Note: the PDK is modified. The flow below ran on IHP SG13G2 with a modified .lib file, in which the cells' delays, pin capacitances and power were randomly rescaled. The results are therefore not those of the original IHP SG13G2. The other PDK files (.lef, .gds, wire RC) are unchanged.

File: config.mk
export PLATFORM = ihp-sg13g2
export DESIGN_NAME = seq_u_csks24
export DESIGN_NICKNAME = d
export VERILOG_FILES = /design/src/rtl/seq_u_csks24.sv
export SDC_FILE = /design/constraint.sdc
export NUM_CORES = 1
export LEC_CHECK = 0
export ABC_AREA = 1
export ABC_CLOCK_PERIOD_IN_PS = 3900
export BUFFER_PORTS_ARGS = -buffer_cell sg13g2_buf_2
export CAP_MARGIN = 20
export CORE_UTILIZATION = 59
export CTS_BUF_LIST = sg13g2_buf_16
export CTS_CLUSTER_SIZE = 5
export DETAILED_ROUTE_END_ITERATION = 8
export GPL_TIMING_DRIVEN = 1
export LIB_FILES = /design/modified/sg13g2_stdcell_typ_1p20V_25C.lib
export MAX_ROUTING_LAYER = Metal4
export PLACE_DENSITY = 0.87
export SETUP_SLACK_MARGIN = 0.4
export SYNTH_ARGS = -nofsm -noshare
export SYNTH_HDL_FRONTEND = slang
export SYNTH_SLANG_ARGS = --single-unit
File: constraint.sdc
create_clock -name clk -period 3.9 [get_ports clk]
set_clock_uncertainty 0.15 [all_clocks]
set_input_delay 0.39 -clock clk [delete_from_list [all_inputs] [get_ports clk]]
set_output_delay 0.39 -clock clk [all_outputs]
set_load 0.02 [all_outputs]
File: src/rtl/seq_u_csks24.sv
// seq_u_csks24: sequential 24-bit unsigned carry-skip subtractor.
// Computes a - b as a + ~b + 1, one 4-bit skip block per clock, and returns
// {borrow, difference} behind valid/ready handshakes on both sides.
// Optional build macro: CSKS_SKIP_EN -- when a block fully propagates, the next
// block is processed in the same cycle (dual-block step). Results are identical
// in both builds; only latency changes.
module seq_u_csks24 #(
    parameter int N   = 24,
    parameter int BLK = 4
) (
    input  logic         clk,
    input  logic         rst_n,
    input  logic         in_valid,
    output logic         in_ready,
    input  logic [N-1:0] a,
    input  logic [N-1:0] b,
    output logic         out_valid,
    input  logic         out_ready,
    output logic [N:0]   out
);

    localparam int NB = N / BLK;
    localparam int IW = $clog2(NB + 1);

    typedef enum logic [1:0] {IDLE, RUN, DONE} state_t;

    state_t         state_q, state_n;
    logic [N-1:0]   a_q, b_q;
    logic [N:0]     out_q;
    logic           carry_q;
    logic [IW-1:0]  idx_q;

    logic           accept;
    logic           last;
    logic           dual;
    logic           c_next;
    int             idx_adv;
    logic [BLK-1:0] a0, b0, d0;
    logic           c0;
`ifdef CSKS_SKIP_EN
    logic [BLK-1:0] a1, b1, d1;
    logic           c1;
`endif

    // One skip block of a + ~b + cin: returns {carry_out, difference bits}.
    // A fully propagating block forwards its carry-in straight to its carry-out.
    function automatic logic [BLK:0] sub_blk(input logic [BLK-1:0] x,
                                             input logic [BLK-1:0] y,
                                             input logic           cin);
        logic [BLK-1:0] p, g, d;
        logic           c;
        p = ~(x ^ y);
        g = x & ~y;
        c = cin;
        for (int i = 0; i < BLK; i++) begin
            d[i] = p[i] ^ c;
            c    = g[i] | (p[i] & c);
        end
        return {(&p) ? cin : c, d};
    endfunction

    assign accept = (state_q == IDLE) && in_valid;
    assign out    = out_q;

    // Select the operand slice(s) at the current block index and evaluate them.
    always_comb begin
        // NOTE: every combinational output gets a default first, so no path
        // through this block can leave a value unassigned and infer a latch.
        a0 = '0;
        b0 = '0;
        for (int j = 0; j < NB; j++) begin
            if (int'(idx_q) == j) begin
                a0 = a_q[j*BLK +: BLK];
                b0 = b_q[j*BLK +: BLK];
            end
        end
        {c0, d0} = sub_blk(a0, b0, carry_q);
`ifdef CSKS_SKIP_EN
        a1 = '0;
        b1 = '0;
        for (int j = 0; j < NB; j++) begin
            if (int'(idx_q) + 1 == j) begin
                a1 = a_q[j*BLK +: BLK];
                b1 = b_q[j*BLK +: BLK];
            end
        end
        // Second block is only taken when the first one propagates, so its
        // carry-in (c0) equals the incoming carry.
        {c1, d1} = sub_blk(a1, b1, c0);
        dual     = (a0 == b0) && (int'(idx_q) + 1 < NB);
        c_next   = dual ? c1 : c0;
`else
        dual     = 1'b0;
        c_next   = c0;
`endif
        idx_adv = int'(idx_q) + (dual ? 2 : 1);
        last    = (idx_adv >= NB);
    end

    // State register.
    always_ff @(posedge clk or negedge rst_n) begin
        // NOTE: sequential state uses non-blocking assignments so every
        // register samples pre-edge values regardless of statement order.
        if (!rst_n) state_q <= IDLE;
        else        state_q <= state_n;
    end

    // Next-state and handshake decode; outputs depend on state only.
    always_comb begin
        state_n   = state_q;
        in_ready  = 1'b0;
        out_valid = 1'b0;
        case (state_q)
            IDLE: begin
                in_ready = 1'b1;
                if (in_valid) state_n = RUN;
            end
            RUN: begin
                if (last) state_n = DONE;
            end
            DONE: begin
                out_valid = 1'b1;
                if (out_ready) state_n = IDLE;
            end
            default: state_n = IDLE;
        endcase
    end

    // Datapath: capture operands at accept, then write one (or two) blocks per cycle.
    always_ff @(posedge clk or negedge rst_n) begin
        if (!rst_n) begin
            a_q     <= '0;
            b_q     <= '0;
            out_q   <= '0;
            carry_q <= 1'b0;
            idx_q   <= '0;
        end else if (accept) begin
            a_q     <= a;
            b_q     <= b;
            out_q   <= '0;
            carry_q <= 1'b1;
            idx_q   <= '0;
        end else if (state_q == RUN) begin
            for (int j = 0; j < NB; j++) begin
                if (int'(idx_q) == j) out_q[j*BLK +: BLK] <= d0;
`ifdef CSKS_SKIP_EN
                if (dual && (int'(idx_q) + 1 == j)) out_q[j*BLK +: BLK] <= d1;
`endif
            end
            carry_q <= c_next;
            idx_q   <= IW'(idx_adv);
            if (last) out_q[N] <= ~c_next;
        end
    end

endmodule

File: ihp-sg13g2_excerpts/config.mk
# Excerpt of ihp-sg13g2/config.mk
# A value set with ?= is a default, which the design's own settings replace.
export DONT_USE_CELLS += \
sg13g2_lgcp_1 \
sg13g2_sighold \
sg13g2_slgcp_1 \
sg13g2_dfrbp_2
export IO_PLACER_V ?= Metal2
export IO_PLACER_H ?= Metal3
export MIN_ROUTING_LAYER    ?= Metal2
export MAX_ROUTING_LAYER    ?= Metal5
File: ihp-sg13g2_excerpts/tech.lef
# Excerpt of ihp-sg13g2/lef/sg13g2_tech.lef
LAYER Metal1
  TYPE ROUTING ;
  DIRECTION HORIZONTAL ;
  PITCH 0.42 ;
  WIDTH 0.16 ;
END Metal1
LAYER Metal2
  TYPE ROUTING ;
  DIRECTION VERTICAL ;
  PITCH 0.48 ;
  WIDTH 0.20 ;
END Metal2
LAYER Metal3
  TYPE ROUTING ;
  DIRECTION HORIZONTAL ;
  PITCH 0.42 ;
  WIDTH 0.20 ;
END Metal3
LAYER Metal4
  TYPE ROUTING ;
  DIRECTION VERTICAL ;
  PITCH 0.48 ;
  WIDTH 0.20 ;
END Metal4
LAYER Metal5
  TYPE ROUTING ;
  DIRECTION HORIZONTAL ;
  PITCH 0.42 ;
  WIDTH 0.20 ;
END Metal5
# Excerpt of ihp-sg13g2/lef/sg13g2_stdcell.lef
SITE CoreSite
  CLASS CORE ;
  SIZE 0.48 BY 3.78 ;
END CoreSite
File: ihp-sg13g2_excerpts/setRC.tcl
# Excerpt of ihp-sg13g2/setRC.tcl
# Resistance in kohm and capacitance in pF, per um of wire. Final timing uses extracted values instead.
set_layer_rc -layer Metal2 -resistance 2.53519E-03 -capacitance 1.69121E-04
set_layer_rc -layer Metal3 -resistance 1.54329E-03 -capacitance 1.82832E-04
set_layer_rc -layer Metal4 -resistance 6.31424E-04 -capacitance 1.66454E-04
set_layer_rc -layer Metal5 -resistance 6.84051E-04 -capacitance 8.57431E-05
set_wire_rc -signal -resistance 2.07259E-03 -capacitance 1.73072E-04
set_wire_rc -clock -resistance 2.48603E-03 -capacitance 1.44812E-04
File: ihp-sg13g2_excerpts/modified/cells.lib
/* modified .lib (not the original values) */
/* Excerpt of the modified library that the flow read. It holds, for a selection of cell families,
   the type with the most total area after synthesis of run 1. Some cells of the worst setup path
   after layout of run 1 are included. Some of that path's arcs have their delay table, with only
   the index points near the path's slews and loads. The other tables are samples, cut to their
   first index points. Everything else is left out. */
/* /design/modified/sg13g2_stdcell_typ_1p20V_25C.lib (modified) */
library (sg13g2_stdcell_typ_1p20V_25C) {
  delay_model : table_lookup;
  capacitive_load_unit (1,pf);
  leakage_power_unit : "1pW";
  time_unit : "1ns";
  voltage_unit : "1V";
  input_threshold_pct_fall : 50;
  input_threshold_pct_rise : 50;
  nom_voltage : 1.2;
  output_threshold_pct_fall : 50;
  output_threshold_pct_rise : 50;
  slew_lower_threshold_pct_fall : 20;
  slew_lower_threshold_pct_rise : 20;
  slew_upper_threshold_pct_fall : 80;
  slew_upper_threshold_pct_rise : 80;
  power_lut_template (POWER_7x7ds1) {
    variable_1 : input_transition_time;
    variable_2 : total_output_net_capacitance;
  }
  lu_table_template (TIMING_DELAY_7x7ds1) {
    variable_1 : input_net_transition;
    variable_2 : total_output_net_capacitance;
  }
  power_lut_template (passive_POWER_7x1ds1) {
    variable_1 : input_transition_time;
  }
  cell (sg13g2_a21oi_1) {
    area : 9.072;
    cell_leakage_power : 100.74;
    pin (Y) {
      direction : "output";
      function : "!((A1*A2)+B1)";
      timing () {
        related_pin : "A1";
        timing_sense : negative_unate;
        timing_type : combinational;
        cell_rise (TIMING_DELAY_7x7ds1) {
          index_1 ("0.0186, 0.0966, 0.174");
          index_2 ("0.001, 0.0234");
          values ( \
            "0.0337753, 0.128666", \
            "0.0523064, 0.152037", \
            "0.0624504, 0.171685" \
          );
        }
      }
    }
    pin (A1) {
      direction : "input";
      capacitance : 0.00304406;
    }
    pin (A2) {
      direction : "input";
      capacitance : 0.00307998;
    }
    pin (B1) {
      direction : "input";
      capacitance : 0.00290707;
    }
  }
  cell (sg13g2_buf_1) {
    area : 7.2576;
    cell_leakage_power : 54.0553;
    pin (X) {
      direction : "output";
      function : "A";
      timing () {
        related_pin : "A";
        timing_sense : positive_unate;
        timing_type : combinational;
        cell_rise (TIMING_DELAY_7x7ds1) {
          index_1 ("0.0186, 0.0966");
          index_2 ("0.0234, 0.039");
          values ( \
            "0.0830268, 0.114402", \
            "0.107444, 0.13887" \
          );
        }
      }
    }
    pin (A) {
      direction : "input";
      capacitance : 0.00162964;
    }
  }
  cell (sg13g2_dfrbpq_1) {
    area : 48.9888;
    cell_leakage_power : 352.256;
    pin (Q) {
      direction : "output";
      function : "IQ";
      timing () {
        related_pin : "CLK";
        timing_sense : non_unate;
        timing_type : rising_edge;
        cell_rise (TIMING_DELAY_7x7ds1) {
          index_1 ("0.0186, 0.0966");
          index_2 ("0.001, 0.0234, 0.039");
          values ( \
            "0.12505, 0.177245, 0.211898", \
            "0.155106, 0.207762, 0.242507" \
          );
        }
      }
    }
    pin (CLK) {
      direction : "input";
      capacitance : 0.00221574;
      internal_power () {
        rise_power (passive_POWER_7x1ds1) {
          index_1 ("0.0186, 0.0966, 0.174");
          values ( \
            "0.00751182, 0.00724914, 0.00726709" \
          );
        }
      }
    }
    pin (D) {
      direction : "input";
      capacitance : 0.0011357;
    }
    pin (RESET_B) {
      direction : "input";
      capacitance : 0.00406933;
    }
    ff (IQ,IQN) {
      clear : "RESET_B'";
      clocked_on : "CLK";
      next_state : "D";
    }
  }
  cell (sg13g2_inv_1) {
    area : 5.4432;
    cell_leakage_power : 50.4026;
    pin (Y) {
      direction : "output";
      function : "!(A)";
    }
    pin (A) {
      direction : "input";
      capacitance : 0.00215059;
    }
  }
  cell (sg13g2_inv_2) {
    area : 7.2576;
    pin (Y) {
      direction : "output";
      function : "!(A)";
      timing () {
        related_pin : "A";
        timing_sense : negative_unate;
        timing_type : combinational;
        cell_rise (TIMING_DELAY_7x7ds1) {
          index_1 ("0.174, 0.3294");
          index_2 ("0.001, 0.0468, 0.078");
          values ( \
            "0.0392602, 0.1521, 0.19996", \
            "0.0479506, 0.201483, 0.261778" \
          );
        }
      }
    }
    pin (A) {
      direction : "input";
      capacitance : 0.00425616;
    }
  }
  cell (sg13g2_mux2_1) {
    area : 18.144;
    cell_leakage_power : 201.998;
    pin (X) {
      direction : "output";
      function : "(!S*A0)+(S*A1)";
      timing () {
        related_pin : "A0";
        timing_sense : positive_unate;
        timing_type : combinational;
        cell_rise (TIMING_DELAY_7x7ds1) {
          index_1 ("0.0186, 0.0966");
          index_2 ("0.001, 0.0234, 0.039");
          values ( \
            "0.0886492, 0.167891, 0.2177", \
            "0.128499, 0.208114, 0.258031" \
          );
        }
      }
      internal_power () {
        related_pin : "S";
        rise_power (POWER_7x7ds1) {
          index_1 ("0.0186, 0.0966");
          index_2 ("0.001, 0.0234");
          values ( \
            "0.00526453, 0.00548527", \
            "0.00521155, 0.0054211" \
          );
        }
      }
    }
    pin (A0) {
      direction : "input";
      capacitance : 0.0020298;
    }
    pin (A1) {
      direction : "input";
      capacitance : 0.00210577;
    }
    pin (S) {
      direction : "input";
      capacitance : 0.00368673;
    }
  }
  cell (sg13g2_nand2_1) {
    area : 7.2576;
    cell_leakage_power : 34.1232;
    pin (Y) {
      direction : "output";
      function : "!(A*B)";
      internal_power () {
        related_pin : "B";
        rise_power (POWER_7x7ds1) {
          index_1 ("0.0186, 0.0966, 0.174");
          index_2 ("0.001, 0.0234");
          values ( \
            "0.00101662, 0.00109351", \
            "0.000937114, 0.00102257", \
            "0.000997746, 0.000990427" \
          );
        }
      }
    }
    pin (A) {
      direction : "input";
      capacitance : 0.00274163;
    }
    pin (B) {
      direction : "input";
      capacitance : 0.00282921;
    }
  }
  cell (sg13g2_nand2_2) {
    area : 10.8864;
    pin (Y) {
      direction : "output";
      function : "!(A*B)";
      timing () {
        related_pin : "A";
        timing_sense : negative_unate;
        timing_type : combinational;
        cell_fall (TIMING_DELAY_7x7ds1) {
          index_1 ("0.0186, 0.0966, 0.174");
          index_2 ("0.001, 0.0468");
          values ( \
            "0.0252607, 0.116923", \
            "0.0442844, 0.154595", \
            "0.0550181, 0.187317" \
          );
        }
      }
    }
    pin (A) {
      direction : "input";
      capacitance : 0.00531204;
    }
    pin (B) {
      direction : "input";
      capacitance : 0.00542747;
    }
  }
  cell (sg13g2_nand3_1) {
    area : 9.072;
    pin (Y) {
      direction : "output";
      function : "!(A*B*C)";
      timing () {
        related_pin : "B";
        timing_sense : negative_unate;
        timing_type : combinational;
        cell_fall (TIMING_DELAY_7x7ds1) {
          index_1 ("0.0966, 0.174, 0.3294");
          index_2 ("0.001, 0.0234, 0.039");
          values ( \
            "0.0721638, 0.202989, 0.288047", \
            "0.0877576, 0.231696, 0.318239", \
            "0.108783, 0.28076, 0.374022" \
          );
        }
      }
    }
    pin (A) {
      direction : "input";
      capacitance : 0.00273578;
    }
    pin (B) {
      direction : "input";
      capacitance : 0.00285902;
    }
    pin (C) {
      direction : "input";
      capacitance : 0.00283021;
    }
  }
  cell (sg13g2_nor2_1) {
    area : 7.2576;
    cell_leakage_power : 39.8033;
    pin (Y) {
      direction : "output";
      function : "!(A+B)";
      timing () {
        related_pin : "A";
        timing_sense : negative_unate;
        timing_type : combinational;
        cell_rise (TIMING_DELAY_7x7ds1) {
          index_1 ("0.0186, 0.0966, 0.174");
          index_2 ("0.001, 0.0234");
          values ( \
            "0.0511764, 0.210959", \
            "0.0800449, 0.248929", \
            "0.095731, 0.282059" \
          );
        }
      }
    }
    pin (A) {
      direction : "input";
      capacitance : 0.00228051;
    }
    pin (B) {
      direction : "input";
      capacitance : 0.00218929;
    }
  }
  cell (sg13g2_o21ai_1) {
    area : 9.072;
    cell_leakage_power : 91.1808;
    pin (Y) {
      direction : "output";
      function : "!((A1+A2)*B1)";
      timing () {
        related_pin : "A2";
        timing_sense : negative_unate;
        timing_type : combinational;
        cell_fall (TIMING_DELAY_7x7ds1) {
          index_1 ("0.174, 0.3294");
          index_2 ("0.001, 0.0234, 0.039");
          values ( \
            "0.0850566, 0.223347, 0.300297", \
            "0.102041, 0.275956, 0.362172" \
          );
        }
      }
    }
    pin (A1) {
      direction : "input";
      capacitance : 0.00232637;
    }
    pin (A2) {
      direction : "input";
      capacitance : 0.00230501;
    }
    pin (B1) {
      direction : "input";
      capacitance : 0.00221464;
    }
  }
  cell (sg13g2_xnor2_1) {
    area : 14.5152;
    cell_leakage_power : 155.814;
    pin (Y) {
      direction : "output";
      function : "!(A^B)";
      timing () {
        related_pin : "A";
        timing_sense : non_unate;
        timing_type : combinational;
        cell_fall (TIMING_DELAY_7x7ds1) {
          index_1 ("0.0186, 0.0966, 0.174");
          index_2 ("0.001, 0.0234, 0.039");
          values ( \
            "0.0397246, 0.117838, 0.170863", \
            "0.0632683, 0.148037, 0.201549", \
            "0.0786723, 0.174174, 0.229784" \
          );
        }
      }
    }
    pin (A) {
      direction : "input";
      capacitance : 0.00421634;
    }
    pin (B) {
      direction : "input";
      capacitance : 0.00381623;
    }
  }
}
(results with the modified .lib)
* The excerpt's cells in the synthesized netlist of run 1
** Cells by type
- dfrbpq_1 :: count 79, area of all instances 3870.1 um^2
- mux2_1 :: count 38, area of all instances 689.5 um^2
- nand2_1 :: count 47, area of all instances 341.1 um^2
- o21ai_1 :: count 32, area of all instances 290.3 um^2
- a21oi_1 :: count 25, area of all instances 226.8 um^2
- nor2_1 :: count 23, area of all instances 166.9 um^2
- nand3_1 :: count 17, area of all instances 154.2 um^2
- inv_1 :: count 28, area of all instances 152.4 um^2
- buf_1 :: count 12, area of all instances 87.1 um^2
- nand2_2 :: count 7, area of all instances 76.2 um^2
- xnor2_1 :: count 3, area of all instances 43.5 um^2
- inv_2 :: count 4, area of all instances 29.0 um^2
- other types (10) :: count 35, area of all instances 410.1 um^2
- total :: count 350, area of all instances 6537.3 um^2

* Slew, load and delay along the final worst setup path of run 1
Loads are pin plus wire capacitance. Wire resistance can move a delay away from a plain table lookup.
** Launch
- Path type :: register to register
- Launch clock arrival :: 0.1251 ns
** Arc by arc
- dfrbpq_1 :: timing arc CLK to Q, edge in and out rise to rise, input wire delay 0.0000 ns, input transition 0.0153 ns, load capacitance 0.0145 pF, cell delay 0.1551 ns, output arrival 0.2802 ns
- buf_1 :: timing arc A to X, edge in and out rise to rise, input wire delay 0.0001 ns, input transition 0.0537 ns, load capacitance 0.0378 pF, cell delay 0.1228 ns, output arrival 0.4031 ns
- nand3_1 :: timing arc B to Y, edge in and out rise to fall, input wire delay 0.0002 ns, input transition 0.1148 ns, load capacitance 0.0229 pF, cell delay 0.2063 ns, output arrival 0.6097 ns
- inv_2 :: timing arc A to Y, edge in and out fall to rise, input wire delay 0.0005 ns, input transition 0.1902 ns, load capacitance 0.0233 pF, cell delay 0.0969 ns, output arrival 0.7071 ns
- nand2_1 :: timing arc A to Y, edge in and out rise to fall, input wire delay 0.0003 ns, input transition 0.0802 ns, load capacitance 0.0051 pF, cell delay 0.0620 ns, output arrival 0.7693 ns
- o21ai_1 :: timing arc B1 to Y, edge in and out fall to rise, input wire delay 0.0000 ns, input transition 0.0457 ns, load capacitance 0.0039 pF, cell delay 0.0514 ns, output arrival 0.8208 ns
- inv_1 :: timing arc A to Y, edge in and out rise to fall, input wire delay 0.0000 ns, input transition 0.0953 ns, load capacitance 0.0034 pF, cell delay 0.0454 ns, output arrival 0.8662 ns
- nand3_1 :: timing arc B to Y, edge in and out fall to rise, input wire delay 0.0000 ns, input transition 0.0295 ns, load capacitance 0.0108 pF, cell delay 0.0564 ns, output arrival 0.9227 ns
- xnor2_1 :: timing arc A to Y, edge in and out rise to fall, input wire delay 0.0002 ns, input transition 0.0566 ns, load capacitance 0.0065 pF, cell delay 0.0712 ns, output arrival 0.9940 ns
- nand2_1 :: timing arc B to Y, edge in and out fall to rise, input wire delay 0.0001 ns, input transition 0.0506 ns, load capacitance 0.0104 pF, cell delay 0.0609 ns, output arrival 1.0549 ns
- nand2_2 :: timing arc A to Y, edge in and out rise to fall, input wire delay 0.0001 ns, input transition 0.0533 ns, load capacitance 0.0127 pF, cell delay 0.0592 ns, output arrival 1.1142 ns
- o21ai_1 :: timing arc A1 to Y, edge in and out fall to rise, input wire delay 0.0001 ns, input transition 0.0484 ns, load capacitance 0.0265 pF, cell delay 0.2905 ns, output arrival 1.4048 ns
- o21ai_1 :: timing arc A2 to Y, edge in and out rise to fall, input wire delay 0.0004 ns, input transition 0.3224 ns, load capacitance 0.0021 pF, cell delay 0.1097 ns, output arrival 1.5149 ns
** At the end point
- Arrival time :: 1.5149 ns
- Data required time :: 3.7714 ns
- Setup slack :: 2.2565 ns

(results with the modified .lib)
==> results of run 1 <==
## cell usage in the layout, fill, tap and decap left out
master    netlist  final
mux2_1         38     38
buf_2           2     78
a21oi_1        25     25
inv_2           4      4
inv_4           1      1
a21oi_2         2      2
nand2_1        47     47
buf_1          12     25
nor2_2          2      2
xnor2_1         3      3
dfrbpq_1       79     79
a221oi_1        6      6
o21ai_1        32     32
nand2b_1        8      8
nand3b_1        1      1
nand4_1         6      6
nand2_2         7      7
nor2_1         23     23
inv_1          28     29
nor2b_1         5      5
buf_16          0     17
nand3_1        17     17
## kinds of logic (layout without fill, tap and decap cells)
kind of cell	after synthesis	after routing	share of synthesized area (%)
simple gates	116	116	14.6
buf+inv	49	154	5.27
xor+xnor	3	3	0.666
flops	79	79	59.2
mux	38	38	10.5
compound gates	65	65	9.69
## worst max-delay path: stages (launching register included)
cell and delay (ns):
dfrbpq_1 0.16, buf_1 0.12, nand3_1 0.21, inv_2 0.10
nand2_1 0.06, o21ai_1 0.05, inv_1 0.05, nand3_1 0.06
xnor2_1 0.07, nand2_1 0.06, nand2_2 0.06, o21ai_1 0.29
o21ai_1 0.11
## state kept, by name (all words and copies together) (netlist names)
name	count
b_q	24
state_q	2
carry_q	1
idx_q	3
out	25
a_q	24
## worst min path at each step
stage                     startpoint  endpoint  cells after the start
after floorplan               a_q[2]    a_q[2]                      2
after global placement      idx_q[0]  idx_q[0]                      1
after detailed placement    idx_q[0]  idx_q[0]                      1
after CTS                   idx_q[0]  idx_q[0]                      1
after global routing          out[8]    out[8]                      2
final                       idx_q[0]  idx_q[0]                      1
## layer usage
metal / global-route usage [%] / routed length [um] / part of all wire, %
Metal5: - / 0 / 0
Metal4: 0 / 380 / 3.0
Metal3: 14.3 / 5530 / 44
Metal2: 23.3 / 6620 / 53
## through the flow
| stage | util (%) | setup WS (ns) |
|---|---|---|
| 6_report | 75.4 | 2.26 |
| 5_1_grt | 75.4 | 2.08 |
| 4_1_cts | 75.4 | 2.30 |
| 3_5_place_dp | 68.1 | 2.30 |
| 3_3_place_gp | 68.1 | 2.35 |
| 2_1_floorplan | - | 2.65 |
## cell type report
| cell class | instances | area, sq um |
|---|---|---|
| clock buffer | 17 | 771 |
| clock inverter | 1 | 5.44 |
| fill | 404 | 2630 |
| inverter | 33 | 192 |
| multi-input combinational | 222 | 2320 |
| sequential | 79 | 3870 |
| timing repair buffer | 103 | 889 |
==> impl_metrics.py, run 1 <==
metrics = {
    "placed_design": {
        "post-place-cells": 437,
        "gp_congestion": 0.632,
        "port_buffers": 78,
        "place_area_sq_mm": 0.00727,
        "place_hpwl_um": 9660,
    },
    "cells_and_area": {
        "num-nets-final": 508,
        "finalInstanceArea_sq_mm": 0.00805,
        "layout.cells.non_filler": 455,
        "syn2layout_area_growth_pct": 23.1,
        "drive_gt1_share_pct": 24.4,
        "diodes": 0,
    },
    "timing": {
        "fmax_mhz": 608,
        "fin_crit_sh_pct": 42.1,
        "drv_slew": 0,
        "rsz0062_at_grt": "false",
        "fin_crit_ns": 1.64,
        "drv_fanout": 1,
        "tightest_slew_ns": 0.435,
        "finalHoldViolCount": 0,
        "slew_headroom_pct": 82.6,
        "setup_viol": 0,
        "fin_tns_setup_ns": 0,
        "holdWs_ns": 0.0840,
    },
    "setup_path": {
        "crit_required_ns": 3.77,
        "reg2reg_slack_ns": 2.26,
        "crit_start": "idx_q[0]",
        "r2r_end": "out[14]",
        "endpoint": "out[14]",
        "endpoint_kind": "flop",
        "critPathArrivalTime_ns": 1.51,
        "worstRegToRegCells": 12,
        "regToRegStartpoint": "idx_q[0]",
        "critPathMaxFanout": 8,
        "critPathLaunchType": "flop",
        "critical_path_class": "reg -> reg",
    },
    "cts": {
        "clock-sinks": 79,
        "insertion_delay_ns": 0.13,
        "cts_tree": "done",
        "numCtsBuffers": 17,
        "cts_setup_buffers": 0,
        "htree_num_levels": 4,
        "postCtsHoldBufs": 0,
        "path_clk_slew_ns": 0.02,
        "cts-root-buf": "buf_16",
        "cts_resized": 0,
        "cts_buffer_depth": 2,
    },
    "synth": {
        "avgSynthCellArea_sq_um": 18.7,
        "ys_seq_area_share_pct": 59.2,
        "ys_top_cells_by_count": "dfrbpq_1, nand2_1, mux2_1, o21ai_1, inv_1",
        "synth_nets": 402,
        "synth.most_common_cell": "dfrbpq_1",
        "synth_flop_cell": "dfrbpq_1",
        "netlist_top_cells_area": "dfrbpq_1, mux2_1, nand2_1",
        "synth_cells": 350,
        "yosysTopAreaCell": "dfrbpq_1",
        "synthDistinctLibCells": 22,
        "yosys_warnings": 1,
        "yosysTopAreaCellShare_pct": 59.2,
        "synth_area_sq_mm": 0.00654,
        "synth_seq_cells": 79,
    },
    "floorplan": {
        "fp.dieW_um": 140,
        "core_area_sq_mm": 0.0107,
        "fp-row-count": 27,
        "die_area_sq_mm": 0.0197,
        "initial_core_util_pct": 61.2,
        "num_io_pins": 79,
        "tap_cells": 0,
        "die_h_um": 140,
    },
    "global_route": {
        "grt_max_degree": 17,
        "grt_overflow_total": 0,
        "first_global_vias": 2879,
        "grt_antenna_before_repair": 0,
        "grt_use_total_pct": 12.7,
        "grt_pass1_wl_um": 19500,
    },
    "drt": {
        "via_per_inst": 6.29,
        "wl_um": 12500,
        "drc": 0,
        "dr.first_iter.drc_count": 234,
        "firstDrtPassIters": 4,
        "ant_nets": 0,
        "wl_per_cell_um": 27.5,
        "via_count": 2862,
    },
    "run_status": {
        "failed_checks": "max-fanout violations",
        "run_status": "finished with violations",
    },
    "run": {
        "maxCapViolations": 0,
    },
    "min_path": {
        "min_path_type": "reg -> reg",
    },
}
Power of run 1 is not shown: default switching activity piles up to over one toggle a cycle in this logic, so the estimate is an artifact.
==> run 2, diff against run 1 <==
--- a/config.mk
+++ b/config.mk
@@ -6,17 +6,17 @@
 export NUM_CORES = 1
 export LEC_CHECK = 0
 export ABC_AREA = 1
-export ABC_CLOCK_PERIOD_IN_PS = 3900
+export ABC_CLOCK_PERIOD_IN_PS = 1600
 export BUFFER_PORTS_ARGS = -buffer_cell sg13g2_buf_2
 export CAP_MARGIN = 20
-export CORE_UTILIZATION = 59
+export CORE_UTILIZATION = 55
 export CTS_BUF_LIST = sg13g2_buf_16
 export CTS_CLUSTER_SIZE = 5
 export DETAILED_ROUTE_END_ITERATION = 8
 export GPL_TIMING_DRIVEN = 1
 export LIB_FILES = /design/modified/sg13g2_stdcell_typ_1p20V_25C.lib
 export MAX_ROUTING_LAYER = Metal4
-export PLACE_DENSITY = 0.87
+export PLACE_DENSITY = 0.82
 export SETUP_SLACK_MARGIN = 0.4
 export SYNTH_ARGS = -nofsm -noshare
 export SYNTH_HDL_FRONTEND = slang
==> constraint.sdc (replaced) <==
create_clock -name clk -period 1.6 [get_ports clk]
set_clock_uncertainty 0.15 [all_clocks]
set_input_delay 0.16 -clock clk [delete_from_list [all_inputs] [get_ports clk]]
set_output_delay 0.16 -clock clk [all_outputs]
set_load 0.02 [all_outputs]
(results with the modified .lib)
==> run 2 against run 1 <==
- the flow still finishes with violations (max-fanout violations)
- worst hold slack got worse by 0.070 ns
- global-route usage grew 0.75 points
- utilization grew 2.7 points
- non-clock buffer count up 82
- register-to-register slack got worse by 2.1 ns
- critical path depth grew 2
- first-iteration DRC count rose by 46%
- flip-flop and latch count is the same
- count of clock-buffer cells in the layout unchanged
- setup slack worse by 2.1 ns
- final cell count up 21%
- final area up 11%
==> impl_metrics.py, run 2 (synthesis gave the netlist of run 1 again) <==
metrics = {
    "drt": {
        "via_per_inst": 6.09,
        "wl_metal3_um": 6110,
        "dr.first_iter.drc_count": 341,
        "wl_per_cell_um": 27.5,
        "drc": 0,
        "via_count": 3353,
        "routed-wl-metal4_um": 1370,
        "ant_nets": 0,
        "wl_um": 15100,
        "firstDrtPassIters": 5,
        "wl_metal2_um": 7650,
    },
    "cells_and_area": {
        "drive_gt1_share_pct": 30.9,
        "mostFrequentLayoutCell": "buf_2",
        "diodes": 0,
        "regArea_sq_mm": 0.00388,
        "syn2layout_area_growth_pct": 37.1,
        "multi_input_area_sq_mm": 0.00241,
        "largest_reg_flops": 25,
        "final_cell_mix": "buf_2, dfrbpq_1, buf_1",
        "num-nets-final": 590,
        "fill_cells": 419,
    },
    "cts": {
        "postCtsHoldBufs": 0,
        "insertion_delay_ns": 0.14,
        "numCtsBuffers": 17,
        "cts_tree": "done",
        "htree_num_levels": 4,
        "cts-root-buf": "buf_16",
        "clock-sinks": 79,
        "cts_buffer_depth": 2,
        "path_clk_slew_ns": 0.02,
    },
    "global_route": {
        "grt_max_degree": 17,
        "grt_pass1_wl_um": 22400,
        "grt_antenna_before_repair": 0,
        "first_global_vias": 3261,
        "grt_overflow_total": 0,
        "grt_use_total_pct": 13.5,
    },
    "placed_design": {
        "place_hpwl_um": 9810,
        "port_buffers": 78,
        "gp_congestion": 0.649,
    },
    "timing": {
        "fin_tns_setup_ns": 0,
        "fin_crit_sh_pct": 87.8,
        "rsz0062_at_grt": "true",
        "drv_fanout": 1,
        "drv_slew": 0,
        "setup_viol": 0,
        "slew_headroom_pct": 91.8,
        "fin_crit_ns": 1.41,
        "finalHoldViolCount": 0,
        "fmax_mhz": 711,
        "tightest_slew_ns": 0.205,
    },
    "run_status": {
        "run_status": "finished with violations",
        "failed_checks": "max-fanout violations",
    },
    "floorplan": {
        "die_area_sq_mm": 0.0207,
        "num_io_pins": 79,
        "fp.dieW_um": 144,
        "core_area_sq_mm": 0.0115,
        "initial_core_util_pct": 56.9,
        "tap_cells": 0,
        "die_h_um": 144,
        "fp-row-count": 28,
    },
    "setup_path": {
        "crit_required_ns": 1.48,
        "cp_cell_sequence": "nor2_2 > buf_2 > nand2_2 > inv_2 > a221oi_1 > nand4_1 > buf_2 > xnor2_1 > buf_2 > a21oi_1 > o21ai_1 > buf_2 > buf_1 > a21oi_1",
        "critical_path_class": "reg -> reg",
        "critPathLaunchType": "flop",
        "cpMostUsedCell": "buf_2",
        "cpMaxStageDelayCell": "dfrbpq_2",
        "endpoint_kind": "flop",
        "cp_slowest_stage_delay_ns": 0.16,
        "critPathArrivalTime_ns": 1.29,
        "critPathMaxFanout": 6,
    },
    "run": {
        "maxCapViolations": 0,
    },
    "min_path": {
        "min_path_type": "in -> reg",
    },
}
run 2: cell count changes in the layout (fill, tap and decap cells not counted), moves of 3 or more:
cell and delta:
inv_1 +9, dfrbpq_1 -3, inv_4 +4, nand2_1 -9
a21oi_2 +8, buf_2 +25, nand2_2 +9, buf_8 +4
a21oi_1 -8, dfrbpq_2 +3, buf_1 +51
run 2: worst max-delay path, delay by kind of cell (launching register included):
family	cells	cell delay, ns
AND/OR/NAND/NOR	3	0.21
flip-flops	1	0.16
XOR/XNOR	1	0.10
AO/OA/AOI/OAI	4	0.29
buffers and inverters	6	0.39
run 2: timing repair:
action | 4_1_cts | 5_1_grt
endpoints found under the setup margin | 26 | 39
setup buffers | 53 | 19
pin swaps | 22 | 25
gates cloned | 0 | 0
gates resized for setup | 25 | 27
run 2: metrics by stage:
stage	hold WS [ns]	util [%]	setup slack, ns	cell area (sq um)	cells
after floorplan	0.0823	-	0.370	6550	350
after global placement	0.0784	64.1	0.145	7360	447
after detailed placement	0.0819	64.1	0.0684	7360	447
after CTS	0.00860	75.9	0.338	8720	532
after global routing	-0.0407	78.1	0.108	8960	551
final	0.0136	78.1	0.194	8960	551
run 2: per-layer routing:
metal	up-vias	track usage (%)	part of all wire (%)
Metal4	0	0.858	9.1
Metal5	-	-	0
Metal3	204	14.2	40
Metal2	1517	25.1	51
Metal1	1632	-	-
run 2: path summary, 6_finish.rpt:
kind | from | end | slack [ns] | cells after the start
max | idx_q[1] | out[6] | 0.19 | 14
min | a[17] | a_q[17] | 0.01 | 3
max reg2reg | idx_q[1] | out[6] | 0.19 | 14
min reg2reg | out[9] | out[9] | 0.08 | 2
max in group asynchronous | rst_n | out[1] | 0.83 | 4
min in group asynchronous | rst_n | out[23] | 0.06 | 1
run 2: final cells by class:
class                           instances  area share [%]
Clock buffer                           17            8.60
Clock inverter                         15           0.911
Multi-Input combinational cell        222            26.9
Sequential cell                        79            43.2
Timing Repair Buffer                  185            18.0
Inverter                               33            2.41
Power of run 2 is left out for the same reason.
